===== src/rtl/regfile_wb_arbiter.sv =====
// Register-file writeback arbiter: round-robin sharing of the single write
// port among NUM_REQ requesters, with burst locking, stall, flush, and
// silent dropping of x0 writes (counted in drop_cnt).

// Per-requester front end: decides whether this requester may win this cycle
// and flags writes to x0.
module regfile_wb_lane #(
  parameter int ADDR_W = 5
) (
  input  logic              valid,
  input  logic              locked,
  input  logic              owner_hit,
  input  logic              block,
  input  logic [ADDR_W-1:0] addr,
  output logic              eligible,
  output logic              is_x0
);

  // While a burst is locked only the owner may compete; stall/reset block all.
  always_comb begin
    eligible = valid && !block && (!locked || owner_hit);
    is_x0    = (addr == '0);
  end

endmodule

module regfile_wb_arbiter #(
  parameter int NUM_REQ = 3,
  parameter int ADDR_W  = 5,
  parameter int DATA_W  = 32
) (
  input  logic                      clk,
  input  logic                      reset,
  input  logic [NUM_REQ-1:0]        req_valid,
  input  logic [NUM_REQ-1:0]        req_lock,
  input  logic [NUM_REQ*ADDR_W-1:0] req_addr,
  input  logic [NUM_REQ*DATA_W-1:0] req_data,
  output logic [NUM_REQ-1:0]        req_ready,
  input  logic                      stall,
  input  logic                      flush,
  output logic                      wr_en,
  output logic [ADDR_W-1:0]         wr_addr,
  output logic [DATA_W-1:0]         wr_data,
  output logic [7:0]                drop_cnt
);

  localparam int PW = $clog2(NUM_REQ);

  typedef struct packed {
    logic              x0;
    logic              lock;
    logic [ADDR_W-1:0] addr;
    logic [DATA_W-1:0] data;
  } wb_req_t;

  logic [NUM_REQ-1:0][ADDR_W-1:0] addr_a;
  logic [NUM_REQ-1:0][DATA_W-1:0] data_a;
  logic [NUM_REQ-1:0]             elig;
  logic [NUM_REQ-1:0]             x0_a;

  logic [PW-1:0] rr_ptr;
  logic          locked;
  logic [PW-1:0] lock_owner;

  logic [NUM_REQ-1:0] grant;
  logic [PW-1:0]      gidx;
  logic               xfer;
  logic               found;
  int                 idx;
  wb_req_t            sel;

  genvar g;
  generate
    for (g = 0; g < NUM_REQ; g++) begin : g_lane
      assign addr_a[g] = req_addr[g*ADDR_W +: ADDR_W];
      assign data_a[g] = req_data[g*DATA_W +: DATA_W];
      regfile_wb_lane #(.ADDR_W(ADDR_W)) u_lane (
        .valid     (req_valid[g]),
        .locked    (locked),
        .owner_hit (lock_owner == PW'(g)),
        .block     (stall | reset),
        .addr      (addr_a[g]),
        .eligible  (elig[g]),
        .is_x0     (x0_a[g])
      );
    end
  endgenerate

  // Rotating-priority search starting at rr_ptr; when locked only the owner
  // is eligible, so the same search yields the locked grant.
  always_comb begin
    grant = '0;
    gidx  = '0;
    found = 1'b0;
    idx   = 0;
    for (int k = 0; k < NUM_REQ; k++) begin
      idx = int'(rr_ptr) + k;
      if (idx >= NUM_REQ) idx = idx - NUM_REQ;
      if (!found && elig[idx]) begin
        found      = 1'b1;
        grant[idx] = 1'b1;
        gidx       = idx[PW-1:0];
      end
    end
  end

  assign req_ready = grant;
  assign xfer      = found;

  // Selected request fields, muxed by the winning index.
  always_comb begin
    sel.x0   = x0_a[gidx];
    sel.lock = req_lock[gidx];
    sel.addr = addr_a[gidx];
    sel.data = data_a[gidx];
  end

  // Round-robin pointer: moves past every winner, holds otherwise. Within a
  // locked burst the winner is always the owner, so this is idempotent.
  always_ff @(posedge clk or posedge reset) begin
    if (reset)     rr_ptr <= '0;
    else if (xfer) rr_ptr <= (gidx == PW'(NUM_REQ-1)) ? '0 : gidx + 1'b1;
  end

  // Lock state: flush always unlocks, stall freezes, otherwise the owner
  // keeps the lock only while it stays valid with req_lock set.
  always_ff @(posedge clk or posedge reset) begin
    if (reset) begin
      locked     <= 1'b0;
      lock_owner <= '0;
    end else if (flush) begin
      locked <= 1'b0;
    end else if (!stall) begin
      if (locked) begin
        if (!(req_valid[lock_owner] && req_lock[lock_owner])) locked <= 1'b0;
      end else if (xfer && sel.lock) begin
        locked     <= 1'b1;
        lock_owner <= gidx;
      end
    end
  end

  // Registered write stage; flushed and x0 transfers never reach the port.
  always_ff @(posedge clk or posedge reset) begin
    if (reset) begin
      wr_en   <= 1'b0;
      wr_addr <= '0;
      wr_data <= '0;
    end else begin
      wr_en <= xfer && !flush && !sel.x0;
      if (xfer && !flush && !sel.x0) begin
        wr_addr <= sel.addr;
        wr_data <= sel.data;
      end
    end
  end

  // Saturating count of accepted, non-flushed x0 writes.
  always_ff @(posedge clk or posedge reset) begin
    if (reset)                                             drop_cnt <= '0;
    else if (xfer && !flush && sel.x0 && drop_cnt != 8'hFF) drop_cnt <= drop_cnt + 8'd1;
  end

endmodule


===== config.mk =====
export PLATFORM = ihp-sg13g2
export DESIGN_NAME = regfile_wb_arbiter
export DESIGN_NICKNAME = d
export VERILOG_FILES = /design/src/rtl/regfile_wb_arbiter.sv
export SDC_FILE = /design/constraint.sdc
export NUM_CORES = 1
export LEC_CHECK = 0
export ABC_AREA = 1
export BUFFER_PORTS_ARGS = -buffer_cell sg13g2_buf_4
export CAP_MARGIN = 10
export CORE_ASPECT_RATIO = 0.75
export CORE_MARGIN = 18
export CORE_UTILIZATION = 50
export DETAILED_ROUTE_END_ITERATION = 10
export GPL_ROUTABILITY_DRIVEN = 0
export GPL_TIMING_DRIVEN = 0
export PLACE_DENSITY = 0.89
export SLEW_MARGIN = 15
export SYNTH_ARGS = -nofsm -noshare
export SYNTH_HDL_FRONTEND = slang
export SYNTH_SLANG_ARGS = --single-unit

===== constraint.sdc =====
create_clock -name clk -period 4.1 [get_ports clk]
set_input_delay 0.82 -clock clk [delete_from_list [all_inputs] [get_ports clk]]
set_output_delay 0.82 -clock clk [all_outputs]
set_load 0.01 [all_outputs]

==> results of run 1 <==
[power by group through the flow]
stage	Clock [mW]	Combinational (mW)	Sequential, mW
after detailed placement	0	1.04	1.03
after global routing	0.222	1.13	1.04
final	0.202	1.04	1.02
after CTS	0.204	1.04	1.02
after global placement	0	0.963	1.03
after floorplan	0	0.517	1.05
[cell usage after synthesis]
library cell / n / area share (%)
a21o_1: 1 / 0.20
a21oi_1: 1 / 0.15
a21oi_2: 1 / 0.23
a22oi_1: 2 / 0.35
and2_1: 1 / 0.15
buf_1: 8 / 0.93
buf_2: 10 / 1.5
buf_4: 3 / 0.70
buf_8: 8 / 3.0
dfrbpq_1: 51 / 40
inv_1: 20 / 1.8
inv_2: 1 / 0.12
nand2_1: 113 / 13
nand2_2: 4 / 0.70
nand2b_1: 38 / 5.5
nand3_1: 59 / 8.6
nand4_1: 9 / 1.6
nor2_1: 81 / 9.5
nor2_2: 3 / 0.53
nor2b_1: 7 / 1.0
nor2b_2: 3 / 0.61
nor3_1: 4 / 0.58
nor3_2: 2 / 0.53
nor4_1: 3 / 0.53
o21ai_1: 43 / 6.3
xnor2_1: 4 / 0.93
xor2_1: 3 / 0.70
[cells in the final DEF, fill, tap and decap left out, drive strengths merged]
cell / instances
nor2b: 10
nand2b: 38
inv: 26
nor4: 3
xor2: 3
a21oi: 2
a21o: 1
xnor2: 4
nand3: 59
a22oi: 2
nor2: 84
buf: 241
o21ai: 43
and2: 1
nor3: 6
nand2: 117
nand4: 9
dfrbpq: 51
[how the worst max path moves through the flow]
stage / depth (start not counted) / to / from / slack [ps]
final: 19 / req_ready[0] / req_valid[1] / 700
after global routing: 19 / req_ready[0] / req_valid[1] / 510
after CTS: 19 / req_ready[0] / req_valid[1] / 710
after detailed placement: 19 / req_ready[0] / req_valid[1] / 720
after global placement: 17 / req_ready[0] / req_valid[1] / 1150
after floorplan: 15 / req_ready[0] / req_valid[1] / 1430
[critical path, cell delays in order]
cell and delay (ps):
buf_4 70, inv_1 30, nor3_2 110, nand3_1 210, nand2_1 90, nor2b_2 50, nand2_2 40, nor2b_1 40
nor2b_1 60, o21ai_1 60, buf_4 100, inv_2 60, nand2_1 90, buf_8 100, buf_1 170, buf_8 130
buf_1 150, nor2_1 90, buf_4 110
[registers in the layout, summed over array words and instances, names as in the netlist]
register    cells
wr_data        32
drop_cnt        8
wr_addr         5
lock_owner      2
rr_ptr          2
locked          1
wr_en           1
[cell families (layout without fill, tap and decap cells)]
| logic type | Yosys count | after routing | share of synthesized area [%] |
|---|---|---|---|
| AND/OR/NAND/NOR | 327 | 327 | 43.00 |
| flip-flops | 51 | 51 | 40.17 |
| buffers and inverters | 50 | 267 | 7.993 |
| AO/OA/AOI/OAI | 48 | 48 | 7.204 |
| XOR/XNOR | 7 | 7 | 1.634 |
[final cells by class]
cell class / instances / area, µm² / area share [%]
Clock inverter: 5 / 27.22 / 0.2998
Buffer: 29 / 381.0 / 4.197
Inverter: 21 / 116.1 / 1.279
Timing Repair Buffer: 203 / 2700 / 29.74
Sequential cell: 51 / 2498 / 27.52
Multi-Input combinational cell: 382 / 3224 / 35.52
Clock buffer: 9 / 130.6 / 1.439
[routing by layer]
metal	part of all wire (%)	up-vias
Metal1	-	2031
Metal2	48	1797
Metal3	50	105
Metal4	2.5	0
Metal5	0	-
[metrics by stage]
stage               area [µm²]  util (%)  setup slack [ps]  hold WS [ps]  total power [mW]
global route              9077     74.95             512.2         307.7             2.396
finish                    9077     74.95             699.8         294.6             2.268
floorplan                 6220         -              1431         289.5             1.563
global placement          8673     71.61              1152         278.0             1.988
CTS                       9077     74.95             706.6         295.8             2.268
detailed placement        8920     73.65             715.3         280.2             2.071
==> results.py, run 1 <==
metrics = {
    "worst_hold_path": {
        "hold_class": "flop to flop",
        "holdCritStartpoint": "wr_data[0]$_DFFE_PP0P_",
        "worst_hold_path.endpoint": "wr_data[0]$_DFFE_PP0P_",
        "hold_depth": 2,
    },
    "routing": {
        "wl_metal2_um": 8807,
        "dr_wl_metal4_um": 467,
        "routed_wirelength_um": 18410,
        "viasPerCell": 5.619,
        "drc": 0,
        "dr.first_iter.drc_count": 317,
        "dr_total_vias": 3933,
        "wl_per_cell_um": 26.30,
        "ant_nets": 0,
        "wl_metal3_um": 9133,
        "drt_first_pass_iters": 4,
    },
    "cells_and_area": {
        "fillers": 559,
        "fin_nets": 818,
        "fin_cells": 700,
        "syn2layout_area_growth_pct": 45.95,
        "diodes": 0,
        "layout-drive-gt1-share_pct": 30.43,
    },
    "run": {
        "maxCapViolations": 0,
    },
    "cts": {
        "htreeDepth": 3,
        "postCtsSetupRepairBufs": 0,
        "cts_tree": "done",
        "clk_latency_ps": 240,
        "clock_tree.buffer_depth": 2,
        "clock-sinks": 51,
        "ctsHoldBuffers": 0,
        "cts-root-buf": "buf_4",
        "clkTransAtPathRegs_ps": 50,
        "cts_buffers": 9,
        "cts_resized": 0,
    },
    "power_and_ir_drop": {
        "power_density_nw_per_um2": 249.8,
        "p_int_mw": 1.532,
        "peakVddDrop_mv": 6.406,
        "power_switching_mw": 0.7362,
        "clkPwrFrac_pct": 8.9,
        "leakage_nw": 265.9,
        "p_comb_share_pct": 46.0,
        "switching_share_pct": 32.46,
        "seqPwrFrac_pct": 45.1,
    },
    "grt": {
        "grt_antenna_before_repair": 0,
        "grt_use_metal3_pct": 19.57,
        "grt-busiest-layer": "Metal2",
        "grt_max_degree": 9,
        "use_metal4_pct": 0,
        "grt.total_usage_pct": 11.19,
        "grt_pass1_wl_um": 27490,
        "grt_pass1_vias": 3972,
        "overflow": 0,
        "use_metal2_pct": 25.73,
    },
    "synth": {
        "yosys_warnings": 1,
        "postSynthCellCount": 483,
        "synth_seq_area_share_pct": 40.17,
        "synth_cell_types": 27,
        "avgSynthCellArea_um2": 12.88,
        "ys_ff_latch": 51,
        "synth_fp_nets": 604,
        "post_synth_instance_area_um2": 6220,
    },
    "sta": {
        "rsz0062_at_grt": "false",
        "fin_crit_sh_pct": 82.93,
        "clock.fmax_mhz": 294.1,
        "min_period_ps": 3400,
        "relSlewSlack_pct": 88.76,
        "worst_slew_pin_slew_ps": 281.9,
        "drv_fanout": 0,
        "setup_viol": 0,
        "setup_tns_ps": 0,
        "hold_viol": 0,
        "slew_viol_final": 0,
        "clock_skew_ps": 8.448,
    },
    "placed_design": {
        "port_buffers": 169,
        "hpwlAfterDp_um": 15660,
        "dp_cells": 686,
    },
    "critical_path": {
        "reg2reg_depth": 19,
        "r2r_slack_ps": 1830,
        "rr_startpoint": "lock_owner[1]$_DFFE_PP0P_",
        "cp-end-kind": "primary output",
        "cp-start-kind": "input port",
        "cp_data_arrival_time_ps": 2580,
        "required_ps": 3280,
        "criticalPathCategory": "input port to primary output",
        "rr_endpoint": "wr_addr[4]$_DFFE_PP0P_",
        "crit_path_max_fanout": 8,
    },
    "floorplan": {
        "die_h_um": 132.6,
        "taps": 0,
        "die_w_um": 164.8,
        "die-area_um2": 21850,
        "rows": 25,
        "io_pins": 170,
        "core-area_um2": 12110,
        "initial_core_util_pct": 51.36,
    },
    "outcome": {
        "status": "finished clean",
    },
}
Note: power is estimated with default switching activity, not from simulation.
==> inputs of run 2 (changes only) <==
--- a/config.mk
+++ b/config.mk
@@ -10,11 +10,11 @@
 export CAP_MARGIN = 10
 export CORE_ASPECT_RATIO = 0.75
 export CORE_MARGIN = 18
-export CORE_UTILIZATION = 50
+export CORE_UTILIZATION = 45
 export DETAILED_ROUTE_END_ITERATION = 10
 export GPL_ROUTABILITY_DRIVEN = 0
 export GPL_TIMING_DRIVEN = 0
-export PLACE_DENSITY = 0.89
+export PLACE_DENSITY = 0.85
 export SLEW_MARGIN = 15
 export SYNTH_ARGS = -nofsm -noshare
 export SYNTH_HDL_FRONTEND = slang
==> constraint.sdc (replaced) <==
create_clock -name clk -period 2.9 [get_ports clk]
set_input_delay 0.58 -clock clk [delete_from_list [all_inputs] [get_ports clk]]
set_output_delay 0.58 -clock clk [all_outputs]
set_load 0.01 [all_outputs]
==> results.py, run 2 (synthesized netlist as in run 1, its figures left out) <==
metrics = {
    "outcome": {
        "status": "finished clean",
    },
    "floorplan": {
        "core-area_um2": 13300,
        "initial_core_util_pct": 46.75,
        "rows": 26,
        "die_h_um": 137.8,
        "die-area_um2": 23670,
        "taps": 0,
        "die_w_um": 171.8,
        "io_pins": 170,
    },
    "sta": {
        "worst_slew_pin_slew_ps": 336.8,
        "min_period_ps": 2775,
        "slew_viol_final": 0,
        "clock.fmax_mhz": 360.3,
        "hold_viol": 0,
        "setup_viol": 0,
        "relSlewSlack_pct": 86.57,
        "clock_skew_ps": 4.758,
        "fin_crit_sh_pct": 95.71,
        "setup_tns_ps": 0,
        "drv_fanout": 0,
    },
    "cts": {
        "clock_tree.buffer_depth": 2,
        "clock-sinks": 51,
        "clk_latency_ps": 230,
        "htreeDepth": 3,
        "clkTransAtPathRegs_ps": 50,
        "cts_buffers": 9,
        "cts-root-buf": "buf_4",
        "ctsHoldBuffers": 0,
        "cts_tree": "done",
    },
    "power_and_ir_drop": {
        "peakVddDrop_mv": 8.419,
        "power_switching_mw": 1.048,
        "clkPwrFrac_pct": 8.6,
        "p_comb_share_pct": 46.6,
        "leakage_nw": 331.6,
        "seqPwrFrac_pct": 44.8,
        "p_int_mw": 2.181,
        "switching_share_pct": 32.45,
        "power_density_nw_per_um2": 353.0,
    },
    "routing": {
        "wl_per_cell_um": 25.76,
        "drc": 0,
        "ant_nets": 0,
        "wl_metal2_um": 8725,
        "dr.first_iter.drc_count": 286,
        "drt_first_pass_iters": 4,
        "wl_metal3_um": 8928,
        "dr_total_vias": 3984,
        "viasPerCell": 5.619,
        "dr_wl_metal4_um": 613,
        "routed_wirelength_um": 18270,
        "highest_layer": "Metal4",
    },
    "placed_design": {
        "hpwlAfterDp_um": 15490,
        "port_buffers": 169,
        "place_area_um2": 8920,
    },
    "cells_and_area": {
        "fin_nets": 827,
        "regMostFlops": "wr_data",
        "diodes": 0,
        "layout_common_cells": "181 x buf_4, 113 x nand2_1, 80 x nor2_1, 59 x nand3_1, 51 x dfrbpq_1",
        "syn2layout_area_growth_pct": 47.11,
        "fillers": 679,
        "final_common_cell": "buf_4",
        "final-seq-area_um2": 2498,
        "largest_reg_flops": 32,
        "largest_registers": "wr_data x32, drop_cnt x8, wr_addr x5",
        "layout-drive-gt1-share_pct": 30.47,
        "multi_input_area_um2": 3228,
        "fin_area_um2": 9150,
    },
    "critical_path": {
        "critical-path-max-stage-delay_ps": 160,
        "required_ps": 2320,
        "crit_slowest_cell": "nand3_1",
        "crit_path_max_fanout": 8,
        "crit_cells": 18,
        "cp-endpoint": "req_ready[0]",
        "cp_data_arrival_time_ps": 2200,
        "crit_family": "buffers and inverters",
        "path_cells": "buf_4 > inv_1 > nor3_2 > nand3_1 > nor2b_2 > nand2_2 > nor2b_1 > nor2b_1 > o21ai_1 > buf_4 > inv_2 > nand2_1 > buf_8 > buf_2 > buf_8 > buf_2 > nor2_1 > buf_4",
        "cp-start-kind": "input port",
        "reg2reg_depth": 18,
        "cp-end-kind": "primary output",
        "rr_startpoint": "rr_ptr[0]$_DFFE_PP0P_",
        "criticalPathCategory": "input port to primary output",
        "rr_endpoint": "wr_data[26]$_DFFE_PP0P_",
        "r2r_slack_ps": 390,
        "path_buf_inv": 9,
        "critical_path.startpoint": "req_valid[2]",
        "critPathMostFrequentCell": "buf_4",
    },
    "run": {
        "maxCapViolations": 0,
    },
    "grt": {
        "grt.total_usage_pct": 10.09,
        "grt_pass1_vias": 4099,
        "grt_max_degree": 9,
        "grt_antenna_before_repair": 0,
        "overflow": 0,
        "grt_pass1_wl_um": 27300,
    },
    "worst_hold_path": {
        "hold_class": "flop to flop",
        "holdCritStartpoint": "wr_data[14]$_DFFE_PP0P_",
    },
}
run 2: final cells by class:
class,count,share of cell area [%]
plain buffers,29,4.164
clock buffers,9,1.428
clock inverters,5,0.2974
inverters,21,1.269
multi-input cells,382,35.28
flip-flops and latches,51,27.31
repair buffers,212,30.26
run 2: worst min path at each step:
| stage | end | slack, ps | cells after the start |
|---|---|---|---|
| global placement | wr_data[29]$_DFFE_PP0P_ | 280 | 2 |
| CTS | wr_data[28]$_DFFE_PP0P_ | 300 | 2 |
| detailed placement | wr_data[2]$_DFFE_PP0P_ | 280 | 2 |
| floorplan | wr_data[29]$_DFFE_PP0P_ | 290 | 2 |
| global route | wr_data[28]$_DFFE_PP0P_ | 310 | 2 |
| finish | wr_data[14]$_DFFE_PP0P_ | 290 | 2 |
run 2: per-layer routing:
metal   track usage (%)  up-vias
Metal4                0        0
Metal1                -     2045
Metal5                0        -
Metal2            23.50     1817
Metal3            17.38      122
run 2: metrics by stage:
step	hold WS, ps	cells	power, mW	setup WS (ps)	utilization [%]
3_3_place_gp	277.1	652	2.828	419.2	65.19
4_1_cts	296.9	700	3.212	61.84	68.25
5_1_grt	308.2	709	3.428	-15.75	68.78
6_report	293.4	709	3.230	124.5	68.78
2_1_floorplan	289.5	483	2.210	710.7	-
3_5_place_dp	283.0	686	2.938	-34.37	67.05
run 2: power groups by stage:
stage	Clock (mW)	Combinational, mW	Sequential, mW
after floorplan	0	0.731	1.48
after global placement	0	1.38	1.45
after detailed placement	0	1.48	1.46
after CTS	0.279	1.49	1.45
after global routing	0.306	1.65	1.47
final	0.277	1.51	1.45
run 2: tightest hold or removal path, cell delays in order (launching register included):
cell and delay (ps):
dfrbpq_1 190, nand2_1 40, nand2_1 40
run 2: what timing repair did:
action	in CTS	in global routing
endpoints found under the setup margin	1	1
pin swaps	0	4
setup buffers	0	9
gates resized for setup	1	2
==> inputs of run 3 (changes only) <==
--- a/config.mk
+++ b/config.mk
@@ -18,4 +18,5 @@
 export SLEW_MARGIN = 15
 export SYNTH_ARGS = -nofsm -noshare
 export SYNTH_HDL_FRONTEND = slang
+export SYNTH_HIERARCHICAL = 1
 export SYNTH_SLANG_ARGS = --single-unit
==> results.py, run 3 <==
metrics = {
    "power_and_ir_drop": {
        "leakage_nw": 322.6,
        "finalPower_mw": 3.065,
        "clkPwrFrac_pct": 9.1,
        "p_comb_share_pct": 43.5,
        "power_density_nw_per_um2": 335.6,
        "power_switching_mw": 0.9556,
        "switching_share_pct": 31.18,
        "peakVddDrop_mv": 4.919,
        "seqPwrFrac_pct": 47.5,
        "p_int_mw": 2.109,
    },
    "synth": {
        "avgSynthCellArea_um2": 12.61,
        "post_synth_instance_area_um2": 6129,
        "yosys_warnings": 6,
        "synth_area_leader_cell": "dfrbpq_1",
        "ys_ff_latch": 51,
        "synth_seq_area_share_pct": 40.76,
        "synth_top_cell_area_share_pct": 40.76,
        "ys_top_cells_by_area": "dfrbpq_1 41%, nand2_1 15%, nor2_1 10%",
        "synthFlopType": "dfrbpq_1",
        "yosysMostFrequentCell": "nand2_1",
        "synth_fp_nets": 607,
        "synth_cell_types": 24,
        "postSynthCellCount": 486,
        "ys_top_cells_by_count": "125 x nand2_1, 85 x nor2_1, 51 x dfrbpq_1, 47 x nand3_1",
    },
    "floorplan": {
        "taps": 0,
        "initial_core_util_pct": 46.40,
        "io_pins": 170,
        "die_w_um": 170.8,
        "core-area_um2": 13210,
        "die-area_um2": 23410,
        "rows": 26,
        "die_h_um": 137.1,
    },
    "cells_and_area": {
        "final_common_cell": "buf_4",
        "fin_cells": 709,
        "fillers": 695,
        "largest_registers": "wr_data x32, drop_cnt x8, wr_addr x5",
        "diodes": 0,
        "largest_reg_flops": 32,
        "final-seq-area_um2": 2498,
        "layout_common_cells": "182 x buf_4, 123 x nand2_1, 83 x nor2_1, 51 x dfrbpq_1, 48 x buf_1",
        "multi_input_area_um2": 3253,
        "regMostFlops": "wr_data",
        "syn2layout_area_growth_pct": 49.02,
        "layout-drive-gt1-share_pct": 31.73,
        "fin_nets": 827,
        "fin_area_um2": 9134,
    },
    "routing": {
        "wl_metal3_um": 8662,
        "drt_first_pass_iters": 4,
        "viasPerCell": 5.395,
        "drc": 0,
        "wl_per_cell_um": 25.47,
        "dr.first_iter.drc_count": 251,
        "routed_wirelength_um": 18060,
        "wl_metal2_um": 8905,
        "ant_nets": 0,
        "dr_total_vias": 3825,
        "dr_wl_metal4_um": 489,
    },
    "critical_path": {
        "cp_data_arrival_time_ps": 2190,
        "path_cells": "buf_4 > inv_8 > buf_16 > nand2_2 > inv_1 > nand2_1 > a21oi_2 > nor2b_2 > nor2_1 > nand2_1 > nand2_1 > nor2b_1 > nor2b_1 > nand2_1 > buf_2 > buf_4 > nor2_2 > inv_2 > buf_8 > buf_4 > buf_4 > nor2_2 > buf_4",
        "path_buf_inv": 11,
        "critPathMostFrequentCell": "buf_4",
        "cp-start-kind": "input port",
        "crit_path_max_fanout": 8,
        "criticalPathCategory": "input port to primary output",
        "crit_family": "buffers and inverters",
        "rr_endpoint": "wr_data[14]$_DFFE_PP0P_",
        "rr_startpoint": "lock_owner[0]$_DFFE_PP0P_",
        "crit_slowest_cell": "nor2b_2",
        "critical-path-max-stage-delay_ps": 140,
        "r2r_slack_ps": 520,
        "reg2reg_depth": 22,
        "required_ps": 2320,
        "cp-end-kind": "primary output",
        "critical_path.startpoint": "reset",
    },
    "worst_hold_path": {
        "hold_class": "flop to flop",
        "worst_hold_path.endpoint": "wr_data[3]$_DFFE_PP0P_",
        "holdCritStartpoint": "wr_data[3]$_DFFE_PP0P_",
        "hold_depth": 2,
    },
    "sta": {
        "fin_crit_sh_pct": 95.55,
        "slew_viol_final": 0,
        "min_period_ps": 2771,
        "drv_fanout": 0,
        "clock_skew_ps": 5.177,
        "worst_slew_pin_slew_ps": 250.1,
        "setup_viol": 0,
        "relSlewSlack_pct": 90.03,
        "hold_viol": 0,
        "clock.fmax_mhz": 360.9,
        "hold_slack_ps": 291.5,
    },
    "cts": {
        "clock-sinks": 51,
        "clock_tree.buffer_depth": 2,
        "cts_buffers": 9,
        "cts-root-buf": "buf_4",
        "htreeDepth": 3,
        "clk_latency_ps": 240,
        "ctsHoldBuffers": 0,
        "clkTransAtPathRegs_ps": 50,
        "cts_tree": "done",
    },
    "placed_design": {
        "dp_cells": 688,
        "place_area_um2": 8823,
        "hpwlAfterDp_um": 15570,
        "port_buffers": 169,
    },
    "grt": {
        "grt_max_degree": 9,
        "overflow": 0,
        "grt_antenna_before_repair": 0,
        "grt_pass1_vias": 4044,
        "grt.total_usage_pct": 10.20,
        "grt_pass1_wl_um": 27390,
    },
    "outcome": {
        "status": "finished clean",
    },
    "run": {
        "maxCapViolations": 0,
    },
}
-- run 3: cell count changes after synthesis, sizes merged, moves of 3 or more --
cell / before / now
nor2: 84 / 92
inv: 21 / 25
a21oi: 2 / 6
nor3: 6 / 2
o21ai: 43 / 38
buf: 29 / 25
nand4: 9 / 2
nand3: 59 / 47
nor4: 3 / 0
nand2: 117 / 131
nor2b: 10 / 16
-- run 3: metrics by stage --
step | setup WS [ps] | utilization [%] | setup TNS [ps]
after global routing | -18.02 | 69.15 | -22.20
after floorplan | 110.4 | - | 0
after detailed placement | -606.7 | 66.80 | -18270
after global placement | -385.3 | 64.99 | -3460
after CTS | 17.93 | 68.45 | 0
final | 128.9 | 69.15 | 0
-- run 3: layout make-up --
type	count	share of cell area, %
plain buffers	25	3.019
clock buffers	9	1.430
clock inverters	5	0.2980
inverters	25	1.669
multi-input cells	385	35.62
flip-flops and latches	51	27.35
repair buffers	209	30.61
-- run 3: kinds of logic after synthesis --
| group | after synthesis | share of synthesized area, % |
|---|---|---|
| AO/OA/AOI/OAI | 47 | 7.074 |
| buffers and inverters | 50 | 6.779 |
| XOR/XNOR | 9 | 2.131 |
| flip-flops | 51 | 40.76 |
| AND/OR/NAND/NOR | 329 | 43.25 |
-- run 3: power groups by stage --
| stage | combinational [mW] | sequential [mW] | clock, mW |
|---|---|---|---|
| 3_5_place_dp | 1.31 | 1.47 | 0 |
| 5_1_grt | 1.46 | 1.48 | 0.300 |
| 3_3_place_gp | 1.23 | 1.45 | 0 |
| 4_1_cts | 1.32 | 1.46 | 0.279 |
| 6_report | 1.33 | 1.46 | 0.278 |
| 2_1_floorplan | 0.595 | 1.49 | 0 |
-- run 3: worst max-delay path by stage --
| stage | slack (ps) | cells past startpoint | endpoint |
|---|---|---|---|
| final | 130 | 23 | req_ready[0] |
| after floorplan | 110 | 18 | req_ready[0] |
| after global placement | -390 | 20 | req_ready[0] |
| after global routing | -20 | 23 | req_ready[0] |
| after CTS | 20 | 23 | req_ready[0] |
| after detailed placement | -610 | 24 | req_ready[0] |
-- run 3: timing repair --
item,CTS,global route
setup buffers,3,5
gates resized for setup,10,9
setup endpoints to repair,44,2
pin swaps,2,2
-- run 3: tightest hold or removal path: stages (launching register included) --
cell and delay, ps:
dfrbpq_1 190, nand2_1 40, nand2_1 40
-- run 3: routing by layer --
metal / track usage, % / vias up / part of all wire (%)
Metal4: 0.1515 / 0 / 2.7
Metal2: 23.47 / 1704 / 49
Metal3: 17.69 / 103 / 48
Metal5: 0 / - / 0
Metal1: - / 2018 / -
